### src/rtl/tile_pkg.sv
// Shared types and constants for the text-mode tile memory controller.
package tile_pkg;

    localparam int TILE_COLS = 40;
    localparam int TILE_ROWS = 30;
    localparam logic [7:0] CHAR_SPACE = 8'h20;

    typedef enum logic [1:0] {
        OP_PUTC    = 2'b00,
        OP_SETCUR  = 2'b01,
        OP_CLEAR   = 2'b10,
        OP_NEWLINE = 2'b11
    } cmd_op_t;

    typedef enum logic {
        ST_IDLE,
        ST_CLEAR
    } state_t;

endpackage

### src/rtl/tile_cursor.sv
// Hardware text cursor: column, row and the matching linear tile address.
// The linear address is kept in step incrementally so no multiplier is needed
// on the PUTC/NEWLINE path; SETCUR rebuilds it with a constant shift-add.
module tile_cursor #(
    parameter int COLS = 40,
    parameter int ROWS = 30,
    parameter int AW   = 11
) (
    input  logic          clk,
    input  logic          rst,
    input  logic          advance,
    input  logic          newline,
    input  logic          load,
    input  logic          home,
    input  logic [5:0]    load_col,
    input  logic [4:0]    load_row,
    output logic [5:0]    col,
    output logic [4:0]    row,
    output logic [AW-1:0] addr
);

    localparam logic [5:0]    LAST_COL = 6'(COLS - 1);
    localparam logic [4:0]    LAST_ROW = 5'(ROWS - 1);
    localparam logic [AW-1:0] ROW_STEP = AW'(COLS);

    logic [5:0] sat_col;
    logic [4:0] sat_row;

    // row*COLS built from shifted copies of row for each set bit of COLS
    function automatic logic [AW-1:0] row_base(input logic [4:0] r);
        logic [AW-1:0] acc;
        acc = '0;
        for (int unsigned i = 0; i < 32; i++) begin
            if (COLS[i]) begin
                acc = acc + (AW'(r) << i);
            end
        end
        return acc;
    endfunction

    // Clamp requested position into the visible tile grid
    always_comb begin
        sat_col = (load_col > LAST_COL) ? LAST_COL : load_col;
        sat_row = (load_row > LAST_ROW) ? LAST_ROW : load_row;
    end

    // Cursor register: home/load/newline/advance, wrapping at the screen end
    always_ff @(posedge clk) begin
        if (rst || home) begin
            col  <= '0;
            row  <= '0;
            addr <= '0;
        end else if (load) begin
            col  <= sat_col;
            row  <= sat_row;
            addr <= row_base(sat_row) + AW'(sat_col);
        end else if (newline) begin
            col <= '0;
            if (row == LAST_ROW) begin
                row  <= '0;
                addr <= '0;
            end else begin
                row  <= row + 5'd1;
                addr <= addr + ROW_STEP - AW'(col);
            end
        end else if (advance) begin
            if (col == LAST_COL) begin
                col <= '0;
                if (row == LAST_ROW) begin
                    row  <= '0;
                    addr <= '0;
                end else begin
                    row  <= row + 5'd1;
                    addr <= addr + AW'(1);
                end
            end else begin
                col  <= col + 6'd1;
                addr <= addr + AW'(1);
            end
        end
    end

endmodule

### src/rtl/tilemem_ctrl.sv
// Tile RAM arbiter: video fetch has absolute priority; host commands
// (PUTC/SETCUR/NEWLINE/CLEAR) use the port only in cycles without a fetch.
module tilemem_ctrl #(
    parameter int COLS = 40,
    parameter int ROWS = 30,
    parameter int AW   = 11
) (
    input  logic          px_clk,
    input  logic          rst,
    input  logic          vid_req,
    input  logic [AW-1:0] vid_addr,
    output logic          vid_valid,
    output logic [7:0]    vid_char,
    input  logic          cmd_valid,
    output logic          cmd_ready,
    input  logic [1:0]    cmd_op,
    input  logic [10:0]   cmd_data,
    output logic [AW-1:0] mem_addr,
    output logic          mem_we,
    output logic [7:0]    mem_wdata,
    input  logic [7:0]    mem_rdata,
    output logic          busy,
    output logic [5:0]    cur_col,
    output logic [4:0]    cur_row
);

    import tile_pkg::*;

    localparam logic [AW-1:0] LAST_ADDR = AW'(COLS * ROWS - 1);

    state_t        state;
    state_t        state_next;
    cmd_op_t       op;
    logic [AW-1:0] clr_addr;
    logic [AW-1:0] cur_addr;
    logic          clr_step;
    logic          do_adv;
    logic          do_nl;
    logic          do_load;
    logic          do_home;

    assign op       = cmd_op_t'(cmd_op);
    assign busy     = (state == ST_CLEAR);
    assign vid_char = mem_rdata;

    tile_cursor #(
        .COLS(COLS),
        .ROWS(ROWS),
        .AW  (AW)
    ) u_cursor (
        .clk     (px_clk),
        .rst     (rst),
        .advance (do_adv),
        .newline (do_nl),
        .load    (do_load),
        .home    (do_home),
        .load_col(cmd_data[5:0]),
        .load_row(cmd_data[10:6]),
        .col     (cur_col),
        .row     (cur_row),
        .addr    (cur_addr)
    );

    // Arbitration, command decode and CLEAR sequencing
    always_comb begin
        state_next = state;
        cmd_ready  = 1'b0;
        mem_addr   = cur_addr;
        mem_we     = 1'b0;
        mem_wdata  = '0;
        clr_step   = 1'b0;
        do_adv     = 1'b0;
        do_nl      = 1'b0;
        do_load    = 1'b0;
        do_home    = 1'b0;
        if (vid_req) begin
            mem_addr = vid_addr;
        end
        case (state)
            ST_IDLE: begin
                cmd_ready = !rst && !vid_req;
                if (cmd_valid && cmd_ready) begin
                    case (op)
                        OP_PUTC: begin
                            mem_we    = 1'b1;
                            mem_wdata = cmd_data[7:0];
                            do_adv    = 1'b1;
                        end
                        OP_SETCUR:  do_load    = 1'b1;
                        OP_NEWLINE: do_nl      = 1'b1;
                        OP_CLEAR:   state_next = ST_CLEAR;
                    endcase
                end
            end
            ST_CLEAR: begin
                // reset must abort without a stray write in its own cycle
                if (!vid_req && !rst) begin
                    mem_addr  = clr_addr;
                    mem_we    = 1'b1;
                    mem_wdata = CHAR_SPACE;
                    clr_step  = 1'b1;
                    if (clr_addr == LAST_ADDR) begin
                        state_next = ST_IDLE;
                        do_home    = 1'b1;
                    end
                end
            end
            default: state_next = ST_IDLE;
        endcase
    end

    // FSM state register
    always_ff @(posedge px_clk) begin
        if (rst) begin
            state <= ST_IDLE;
        end else begin
            state <= state_next;
        end
    end

    // Clear address counter, parked at zero whenever idle
    always_ff @(posedge px_clk) begin
        if (rst || state == ST_IDLE) begin
            clr_addr <= '0;
        end else if (clr_step) begin
            clr_addr <= clr_addr + AW'(1);
        end
    end

    // Video fetch result is valid one cycle after the request
    always_ff @(posedge px_clk) begin
        if (rst) begin
            vid_valid <= 1'b0;
        end else begin
            vid_valid <= vid_req;
        end
    end

endmodule

### config.mk
export PLATFORM = ihp-sg13g2
export DESIGN_NAME = tilemem_ctrl
export DESIGN_NICKNAME = d
export VERILOG_FILES = /design/src/rtl/tile_pkg.sv /design/src/rtl/tile_cursor.sv /design/src/rtl/tilemem_ctrl.sv
export SDC_FILE = /design/constraint.sdc
export NUM_CORES = 1
export LEC_CHECK = 0
export ABC_AREA = 1
export BUFFER_PORTS_ARGS = -buffer_cell sg13g2_buf_2
export CAP_MARGIN = 20
export CORE_ASPECT_RATIO = 0.9
export CORE_MARGIN = 25
export CORE_UTILIZATION = 40
export CTS_CLUSTER_DIAMETER = 100
export DETAILED_ROUTE_END_ITERATION = 16
export PLACE_DENSITY = 0.66
export SLEW_MARGIN = 5
export SYNTH_ARGS = -nofsm -noshare
export SYNTH_HDL_FRONTEND = slang
export SYNTH_SLANG_ARGS = --single-unit
### constraint.sdc
create_clock -name px_clk -period 1.8 [get_ports px_clk]
set_input_delay 0.18 -clock px_clk [delete_from_list [all_inputs] [get_ports px_clk]]
set_output_delay 0.18 -clock px_clk [all_outputs]
set_load 0.01 [all_outputs]
==> results of run 1 <==
## cells by family (layout without fill, tap and decap cells)
| logic type | after synthesis | count (layout) |
|---|---|---|
| AND/OR/NAND/NOR | 209 | 209 |
| AO/OA/AOI/OAI | 121 | 121 |
| buffers and inverters | 110 | 181 |
| flip-flops | 35 | 35 |
| XOR/XNOR | 24 | 24 |
| other | 1 | 35 |
## power breakdown
group	switching, W	internal, W
logic	0.000170	0.000110
clock network	0.000204	0.000192
registers	0.0000150	0.00107
## metrics by stage
| stage | area [um^2] | total power (W) | TNS (ns) |
|---|---|---|---|
| 6_report | 6620 | 0.00176 | 0 |
| 5_1_grt | 6620 | 0.00185 | -0.00842 |
| 4_1_cts | 6610 | 0.00177 | 0 |
| 3_5_place_dp | 6450 | 0.00138 | 0 |
| 3_3_place_gp | 6450 | 0.00137 | 0 |
| 2_1_floorplan | 6010 | 0.00130 | 0 |
## worst max-delay path by stage
| stage | startpoint | end | cells after the start |
|---|---|---|---|
| floorplan | cmd_data[9] | u_cursor.addr[9] | 14 |
| global placement | cmd_data[8] | u_cursor.addr[8] | 12 |
| CTS | u_cursor.addr[0] | u_cursor.addr[10] | 16 |
| finish | u_cursor.col[1] | u_cursor.addr[10] | 17 |
| global route | u_cursor.col[1] | u_cursor.addr[9] | 18 |
| detailed placement | cmd_data[8] | u_cursor.addr[8] | 13 |
## metal layers
layer / part of all wire / GRT usage / up-vias
Metal1: - / - / 1815
Metal2: 0.54 / 0.162 / 1502
Metal3: 0.42 / 0.0952 / 76
Metal4: 0.037 / 0.000785 / 0
Metal5: 0 / 0 / -
## synthesized netlist by cell type (all sizes together)
cell    count  area, um^2
buf        25         263
inv        85         481
xor2        9         131
o21ai      50         454
a22oi      11         119
nor3       12         123
nor4        3        32.7
a21oi      42         397
tiehi       1        7.26
dfrbpq     35        1710
nor2b       4        39.9
xnor2      15         218
nand3      23         209
nand2      74         566
nand2b      8        78.0
and2        1        9.07
nand3b      1        12.7
a21o        6        76.2
nand4       4        43.5
nor2       79         617
a221oi     12         174
## timing repair
| item | in CTS | in global routing |
|---|---|---|
| gates resized for setup | 0 | 1 |
| setup endpoints to repair | 0 | 2 |
| setup buffers | 0 | 1 |
## state kept, by name, indices dropped and copies added (netlist names)
| register | flops |
|---|---|
| vid_valid | 1 |
| u_cursor.addr | 11 |
| u_cursor.row | 5 |
| busy | 1 |
| u_cursor.col | 6 |
| clr_addr | 11 |
## worst reg2reg max path, stage delays in order (launching register included)
cell and delay (ns):
dfrbpq_1 0.20, inv_1 0.05, nand2_1 0.10, inv_1 0.06, and2_1 0.13, nand2_1 0.07, nor2b_1 0.09, nand2_1 0.07
nand2_1 0.07, nand2_2 0.07, nand3_1 0.11, nand2b_1 0.07, nand2_1 0.08, nand2_1 0.04, nand2_1 0.05, o21ai_1 0.10
nand2_1 0.07, a21oi_1 0.07
## cell type report
cell class	instances	area, um^2	area share
Tie cell	35	254	0.0384
Clock buffer	9	131	0.0197
Timing Repair Buffer	82	708	0.107
Multi-Input combinational cell	354	3300	0.499
Sequential cell	35	1720	0.259
Inverter	85	481	0.0727
Clock inverter	5	27.2	0.00411
## cells in the final DEF, fill, tap and decap left out, types with 7 or more instances in the layout
master    netlist  layout
nand3_1        23      23
nand2b_1        7       7
dfrbpq_1       35      34
buf_4           1       9
xnor2_1        15      15
nor2_1         67      67
a221oi_1       12      12
a21oi_1        39      39
buf_2           5      62
nor3_1         10      10
nand2_2         8       8
buf_1          15      20
xor2_1          9       9
a22oi_1        11      11
nor2_2         12      12
tiehi           1      35
inv_1          79      84
o21ai_1        50      50
nand2_1        66      66
==> results.cfg, run 1 <==
[worst_setup_path]
slowest_stage = dfrbpq_1
r2r_setup_slack_ns = 0.18
crit_family = simple AND/OR/NAND/NOR gates
crit_buf_inv = 2
crit_fanout = 4
r2r_start = u_cursor.col[1]
max_stage_delay_ns = 0.20
worst_path_most_repeated_cell = nand2_1
r2r_end = u_cursor.addr[10]
end_kind = register
required_ns = 1.90
ff2ff_path_depth = 17
arrival_ns = 1.72
worst-setup-path-type = register to register
cp-start-kind = register
path_cells = inv_1 -> nand2_1 -> inv_1 -> and2_1 -> nand2_1 -> nor2b_1 -> nand2_1 -> nand2_1 -> nand2_2 -> nand3_1 -> nand2b_1 -> nand2_1 -> nand2_1 -> nand2_1 -> o21ai_1 -> nand2_1 -> a21oi_1

[power]
ir_drop_v = 0.00425
power_density_nw_per_um2 = 266
p_leak_nw = 457

[cells_and_area]
fin_util = 0.480
fin_nets = 638
area_growth_pct = 14.8
stdcell_count = 605
fill_cells = 917
antenna_cells = 0
layout-drive-gt1-share = 0.174

[detailed_routing]
drtAntennaViolNets = 0
wl_metal3_um = 5680
route.vias.total = 3393
wl_metal2_um = 7250
viasPerCell = 5.61
metal4WireLength_um = 503
drt_iter0_markers = 244
drc = 0
drt_wl_total_um = 13400
wire_per_inst_um = 22.2
drt-pass1-iter-count = 4

[global_routing]
grt_pass1_wl_um = 20800
grt_pass1_vias = 3362
grt_max_degree = 9
grt_usage = 0.0625
antenna_found_initial = 0
overflow = 0

[floorplanning]
start_util = 0.418
fp.dieH_um = 164
dieArea_um2 = 28900
boundaryPins = 78
nWellTaps = 0
dieWidth_um = 177
core-area_um2 = 13800
fp-row-count = 29

[cts]
cts_made_buffers = 9
cts_sinks = 35
clock_latency_ns = 0.22
cts_buffer_depth = 2
h-tree-depth = 3
cts_tree = done
clockRootBuffer = buf_4
ctsHoldBuffers = 0
clkSlewWorstSetupHoldPaths_ns = 0.05

[synthesis]
synth_compound_area_frac = 0.212
synth_simple_gate_area_frac = 0.300
synth.yosys.warnings = 1
ys_types = 32
synth_comb_area_leader = simple AND/OR/NAND/NOR gates
synth_mux_area_frac = 0
synth_xor_area_frac = 0.0604
yosysSeqAreaShare = 0.297
synth_seq_cells = 35
synth_area_um2 = 5770
synth_cells = 500
avgSynthCellArea_um2 = 11.5

[run]
maxCapViolations = 0

[sta]
worst_hold_slack_ns = 0.112
slew_headroom = 0.886
worst_slack_ns = 0.182
worstMarginPinSlew_ns = 0.285
drv_fanout = 0
hold_viol_final = 0
setup-violations-final = 0
finalClockSkew_ns = 0.00510
slew_violations = 0
fin_crit_sh = 0.899
period_needed_ns = 1.62
fmaxAchievable_mhz = 618

[outcome]
status = finished clean

[placed_design]
post-place-ws_ns = 0.131
dp_cells = 590
numPortBuffers = 61
gp_congestion = 0.509
dp_hpwl_um = 11200

[hold_path]
worstHoldStart = rst
min_to = vid_valid
min_path_cells = 2
hold_path.class = input port to register
(Power assumes the default switching activity.)
==> inputs of run 2 (changes only) <==
--- a/config.mk
+++ b/config.mk
@@ -13,7 +13,7 @@
 export CORE_UTILIZATION = 40
 export CTS_CLUSTER_DIAMETER = 100
 export DETAILED_ROUTE_END_ITERATION = 16
-export PLACE_DENSITY = 0.66
+export PLACE_DENSITY = 0.67
 export SLEW_MARGIN = 5
 export SYNTH_ARGS = -nofsm -noshare
 export SYNTH_HDL_FRONTEND = slang
==> constraint.sdc (replaced) <==
create_clock -name px_clk -period 1.8 [get_ports px_clk]
set_input_delay 0.27 -clock px_clk [delete_from_list [all_inputs] [get_ports px_clk]]
set_output_delay 0.27 -clock px_clk [all_outputs]
set_load 0.01 [all_outputs]
==> run 2 against run 1 <==
- critical path depth decreased by 1
- setup slack got worse by 0.017 ns
- sequential power about the same
- clock skew increased by 0.0012 ns
- routed wire length decreased by 2.4%
- register-to-register slack got worse by 0.02 ns
- die area unchanged
- combinational power increased by 1%
- non-clock buffer count increased by 4
- critical endpoint is now u_cursor.addr[9]
- largest power group unchanged
==> results.cfg, run 2 (synthesized netlist as in run 1, its figures left out) <==
[cts]
clock_latency_ns = 0.23
clockRootBuffer = buf_4
cts_tree = done
cts_made_buffers = 9
clkSlewWorstSetupHoldPaths_ns = 0.04
ctsHoldBuffers = 0
cts_sinks = 35
h-tree-depth = 3
cts_buffer_depth = 2

[sta]
period_needed_ns = 1.63
slew_headroom = 0.879
setup-violations-final = 0
fin_setup_tns_ns = 0
hold_viol_final = 0
worst_slack_ns = 0.165
worstMarginPinSlew_ns = 0.304
grt_setup_unrepaired = false
finalClockSkew_ns = 0.00633
fin_crit_sh = 0.908
slew_violations = 0
drv_fanout = 0
fmaxAchievable_mhz = 612

[outcome]
status = finished clean

[floorplanning]
fp-row-count = 29
nWellTaps = 0
dieWidth_um = 177
fp.dieH_um = 164
dieArea_um2 = 28900
start_util = 0.418
core-area_um2 = 13800
boundaryPins = 78

[global_routing]
grt_max_degree = 9
overflow = 0
grt_usage = 0.0618
grt_pass1_vias = 3384
antenna_found_initial = 0
grt_pass1_wl_um = 20700

[hold_path]
hold_path.class = input port to register
min_path_cells = 2

[cells_and_area]
layout-drive-gt1-share = 0.189
stdcell_area_um2 = 6670
fin_nets = 642
antenna_cells = 0
top_regs = clr_addr x11, u_cursor.addr x11, u_cursor.col x6
fin_util = 0.484
final_cell_mix = inv_1, nor2_1, nand2_1, buf_2, o21ai_1
area_growth_pct = 15.6
layout_commonest_cell = inv_1

[worst_setup_path]
ff2ff_path_depth = 16
worst-setup-path-type = register to register
end_kind = register
crit_fanout = 5
cp-start-kind = register
arrival_ns = 1.74
required_ns = 1.90

[power]
ir_drop_v = 0.00546
p_leak_nw = 458
total_power_w = 0.00176
power_density_nw_per_um2 = 264

[detailed_routing]
wl_metal3_um = 5300
wl_metal2_um = 7550
viasPerCell = 5.55
drt-pass1-iter-count = 4
route.vias.total = 3382
wire_per_inst_um = 21.5
drt_wl_total_um = 13100
drc = 0
drtAntennaViolNets = 0
drt_iter0_markers = 171
metal4WireLength_um = 235

[placed_design]
numPortBuffers = 61
dp_hpwl_um = 11200
post-place-ws_ns = 0.103
placed_area_um2 = 6460
gp_congestion = 0.500

[run]
maxCapViolations = 0
run 2: power by group:
group / internal, W / total (W) / switching (W)
Combinational: 0.000113 / 0.000284 / 0.000171
Sequential: 0.00107 / 0.00109 / 0.0000155
Clock: 0.000192 / 0.000389 / 0.000197
run 2: final cells by class:
cell class / instances / area (um^2)
clock inverters: 5 / 27.2
clock buffers: 9 / 131
repair buffers: 86 / 740
inverters: 85 / 486
multi-input cells: 354 / 3310
tie cells: 35 / 254
fillers: 906 / 7120
flip-flops and latches: 35 / 1720
run 2: critical path, stage by stage (launching register included):
cell      delay, ns
dfrbpq_1       0.24
xnor2_1        0.14
xnor2_1        0.14
nor2_1         0.07
nor2b_1        0.10
nand2_2        0.09
nand2_1        0.06
nand2_2        0.10
nand2_1        0.06
nand2_1        0.09
nand3_1        0.08
nand2_1        0.07
nand2_1        0.04
nand3_1        0.06
nand2_1        0.04
nand2_1        0.08
a21oi_2        0.06
run 2: final timing paths:
path / startpoint / endpoint / slack (ns)
max: u_cursor.addr[3] / u_cursor.addr[9] / 0.17
min: rst / vid_valid / 0.19
max reg2reg: u_cursor.addr[3] / u_cursor.addr[9] / 0.17
min reg2reg: clr_addr[10] / clr_addr[10] / 0.29
run 2: repair_timing:
action	4_1_cts	5_1_grt
setup buffers	0	4
setup endpoints to repair	0	2
gates resized for setup	0	9
run 2: per-layer routing:
metal / vias up / track usage / part of all wire
Metal5: - / 0 / 0.00076
Metal3: 54 / 0.0920 / 0.40
Metal2: 1503 / 0.163 / 0.58
Metal1: 1823 / - / -
Metal4: 2 / 0.000785 / 0.018
run 2: stage by stage:
step	hold slack (ns)	instances
2_1_floorplan	0.260	534
3_3_place_gp	0.278	591
3_5_place_dp	0.281	591
4_1_cts	0.183	605
5_1_grt	0.176	609
6_report	0.195	609
==> inputs of run 3 (changes only) <==
--- a/config.mk
+++ b/config.mk
@@ -11,6 +11,7 @@
 export CORE_ASPECT_RATIO = 0.9
 export CORE_MARGIN = 25
 export CORE_UTILIZATION = 40
+export CTS_BUF_LIST = sg13g2_buf_2
 export CTS_CLUSTER_DIAMETER = 100
 export DETAILED_ROUTE_END_ITERATION = 16
 export PLACE_DENSITY = 0.67
==> run 3 against run 2 <==
- global-route usage hardly changed
- clock skew is 0.0048 ns higher
- routed wire length is 0.11% lower
- sequential power hardly changed
- setup slack better by 0.0044 ns
- flip-flop and latch count stayed put
- count of clock-buffer cells in the layout stayed put
- largest cell class unchanged
- highest routed layer unchanged
==> results.cfg, run 3 (synthesized netlist as in run 1, its figures left out) <==
[sta]
slew_violations = 0
period_needed_ns = 1.63
setup-violations-final = 0
finalClockSkew_ns = 0.0111
hold_viol_final = 0
fmaxAchievable_mhz = 613
grt_setup_unrepaired = false
slew_headroom = 0.875
drv_fanout = 0
worstMarginPinSlew_ns = 0.312
fin_crit_sh = 0.906
fin_setup_tns_ns = 0

[power]
power_density_nw_per_um2 = 251
power.internal_w = 0.00129
ir_drop_v = 0.00909
combPwrFrac = 0.170
p_sw_frac = 0.225
p_leak_nw = 458
total_power_w = 0.00166
p_seq_frac = 0.652
pwr-share-clk = 0.178
p_sw_w = 0.000374

[global_routing]
grt_usage = 0.0618
grt_max_degree = 9
antenna_found_initial = 0
grt_pass1_vias = 3384
overflow = 0
grt_pass1_wl_um = 20700

[floorplanning]
dieWidth_um = 177
dieArea_um2 = 28900
boundaryPins = 78
fp.dieH_um = 164
nWellTaps = 0
core-area_um2 = 13800
fp-row-count = 29
start_util = 0.418

[detailed_routing]
viasPerCell = 5.52
drtAntennaViolNets = 0
wire_per_inst_um = 21.5
drt_wl_total_um = 13100
drt_iter0_markers = 178
drc = 0
drt-pass1-iter-count = 4
route.vias.total = 3363

[cells_and_area]
layout-drive-gt1-share = 0.190
top_regs = clr_addr x11, u_cursor.addr x11, u_cursor.col x6
seq_area_um2 = 1730
layout_commonest_cell = inv_1
stdcell_area_um2 = 6620
area_growth_pct = 14.8
fin_nets = 642
antenna_cells = 0
fin_util = 0.480
multi_input_area_um2 = 3300
fill_cells = 912
final_cell_mix = inv_1, buf_2, nor2_1, nand2_1, o21ai_1

[cts]
h-tree-depth = 3
ctsHoldBuffers = 0
cts_tree = done
clkSlewWorstSetupHoldPaths_ns = 0.06
clock_latency_ns = 0.25
cts_made_buffers = 9
clockRootBuffer = buf_2
cts_buffer_depth = 2
cts_sinks = 35

[hold_path]
hold_path.class = input port to register
min_path_cells = 2
min_to = vid_valid
worstHoldStart = rst

[outcome]
status = finished clean

[placed_design]
gp_congestion = 0.500
dp_hpwl_um = 11200
placed_area_um2 = 6460
numPortBuffers = 61

[worst_setup_path]
cp-start-kind = register
required_ns = 1.93
cp-startpoint = u_cursor.addr[2]
r2r_end = u_cursor.addr[9]
end_kind = register
ff2ff_path_depth = 17
r2r_setup_slack_ns = 0.17
r2r_start = u_cursor.addr[2]
crit_fanout = 4
worst-setup-path-type = register to register
arrival_ns = 1.76

[run]
maxCapViolations = 0
==> run 3: cell types whose count changed in the layout (fill, tap and decap cells not counted), moves of 2 or more <==
cell and delta:
buf_2 +9, buf_4 -9, nand2_1 +2, dfrbpq_1 -2
dfrbpq_2 +2, nand2_2 -2
==> run 3: what timing repair did <==
item                       4_1_cts  5_1_grt
setup buffers                    0        4
setup endpoints to repair        0        2
gates resized for setup          0       10
==> run 3: final cells by class <==
type | instances | area share
clock buffer | 9 | 0.0123
sequential | 35 | 0.261
inverter | 85 | 0.0735
multi-input combinational | 354 | 0.499
tie | 35 | 0.0384
clock inverter | 5 | 0.00411
timing repair buffer | 86 | 0.112
==> run 3: how the worst max path moves through the flow <==
| stage | to | slack [ns] |
|---|---|---|
| after floorplan | u_cursor.addr[9] | 0.28 |
| after global placement | u_cursor.addr[9] | 0.12 |
| after detailed placement | u_cursor.addr[9] | 0.10 |
| after CTS | u_cursor.addr[10] | 0.13 |
| after global routing | u_cursor.addr[9] | 0.002 |
| final | u_cursor.addr[9] | 0.17 |
==> run 3: layer usage <==
layer | wire (um) | part of all wire | GRT usage | vias up
Metal4 | 334 | 0.026 | 0.000785 | 6
Metal3 | 5230 | 0.40 | 0.0924 | 70
Metal5 | 20 | 0.0015 | 0 | -
Metal1 | - | - | - | 1821
Metal2 | 7490 | 0.57 | 0.163 | 1466
==> run 3: stage by stage <==
stage / worst slack, ns / hold slack, ns / instances
finish: 0.170 / 0.165 / 609
global route: 0.00202 / 0.133 / 609
CTS: 0.130 / 0.150 / 605
detailed placement: 0.103 / 0.281 / 591
global placement: 0.124 / 0.278 / 591
floorplan: 0.277 / 0.260 / 534
==> run 3: critical path, cell delays in order, from the launching register on <==
cell and delay [ns]:
dfrbpq_2 0.21, xnor2_1 0.12, buf_1 0.09, and2_1 0.09, nand2_1 0.04, nor2b_1 0.11, nand2_1 0.12, nand2_1 0.07
nand2_2 0.09, nand2_1 0.06, nand2_1 0.09, nand3_1 0.08, nand2_1 0.07, nand2_1 0.04, nand3_1 0.06, nand2_1 0.04
nand2_1 0.08, a21oi_2 0.06
==> run 3: power by group through the flow <==
stage               sequential [W]  combinational, W  clock [W]
floorplan                  0.00109          0.000206          0
global placement           0.00110          0.000270          0
detailed placement         0.00110          0.000276          0
CTS                        0.00108          0.000277   0.000309
global route               0.00108          0.000318   0.000346
finish                     0.00108          0.000282   0.000296
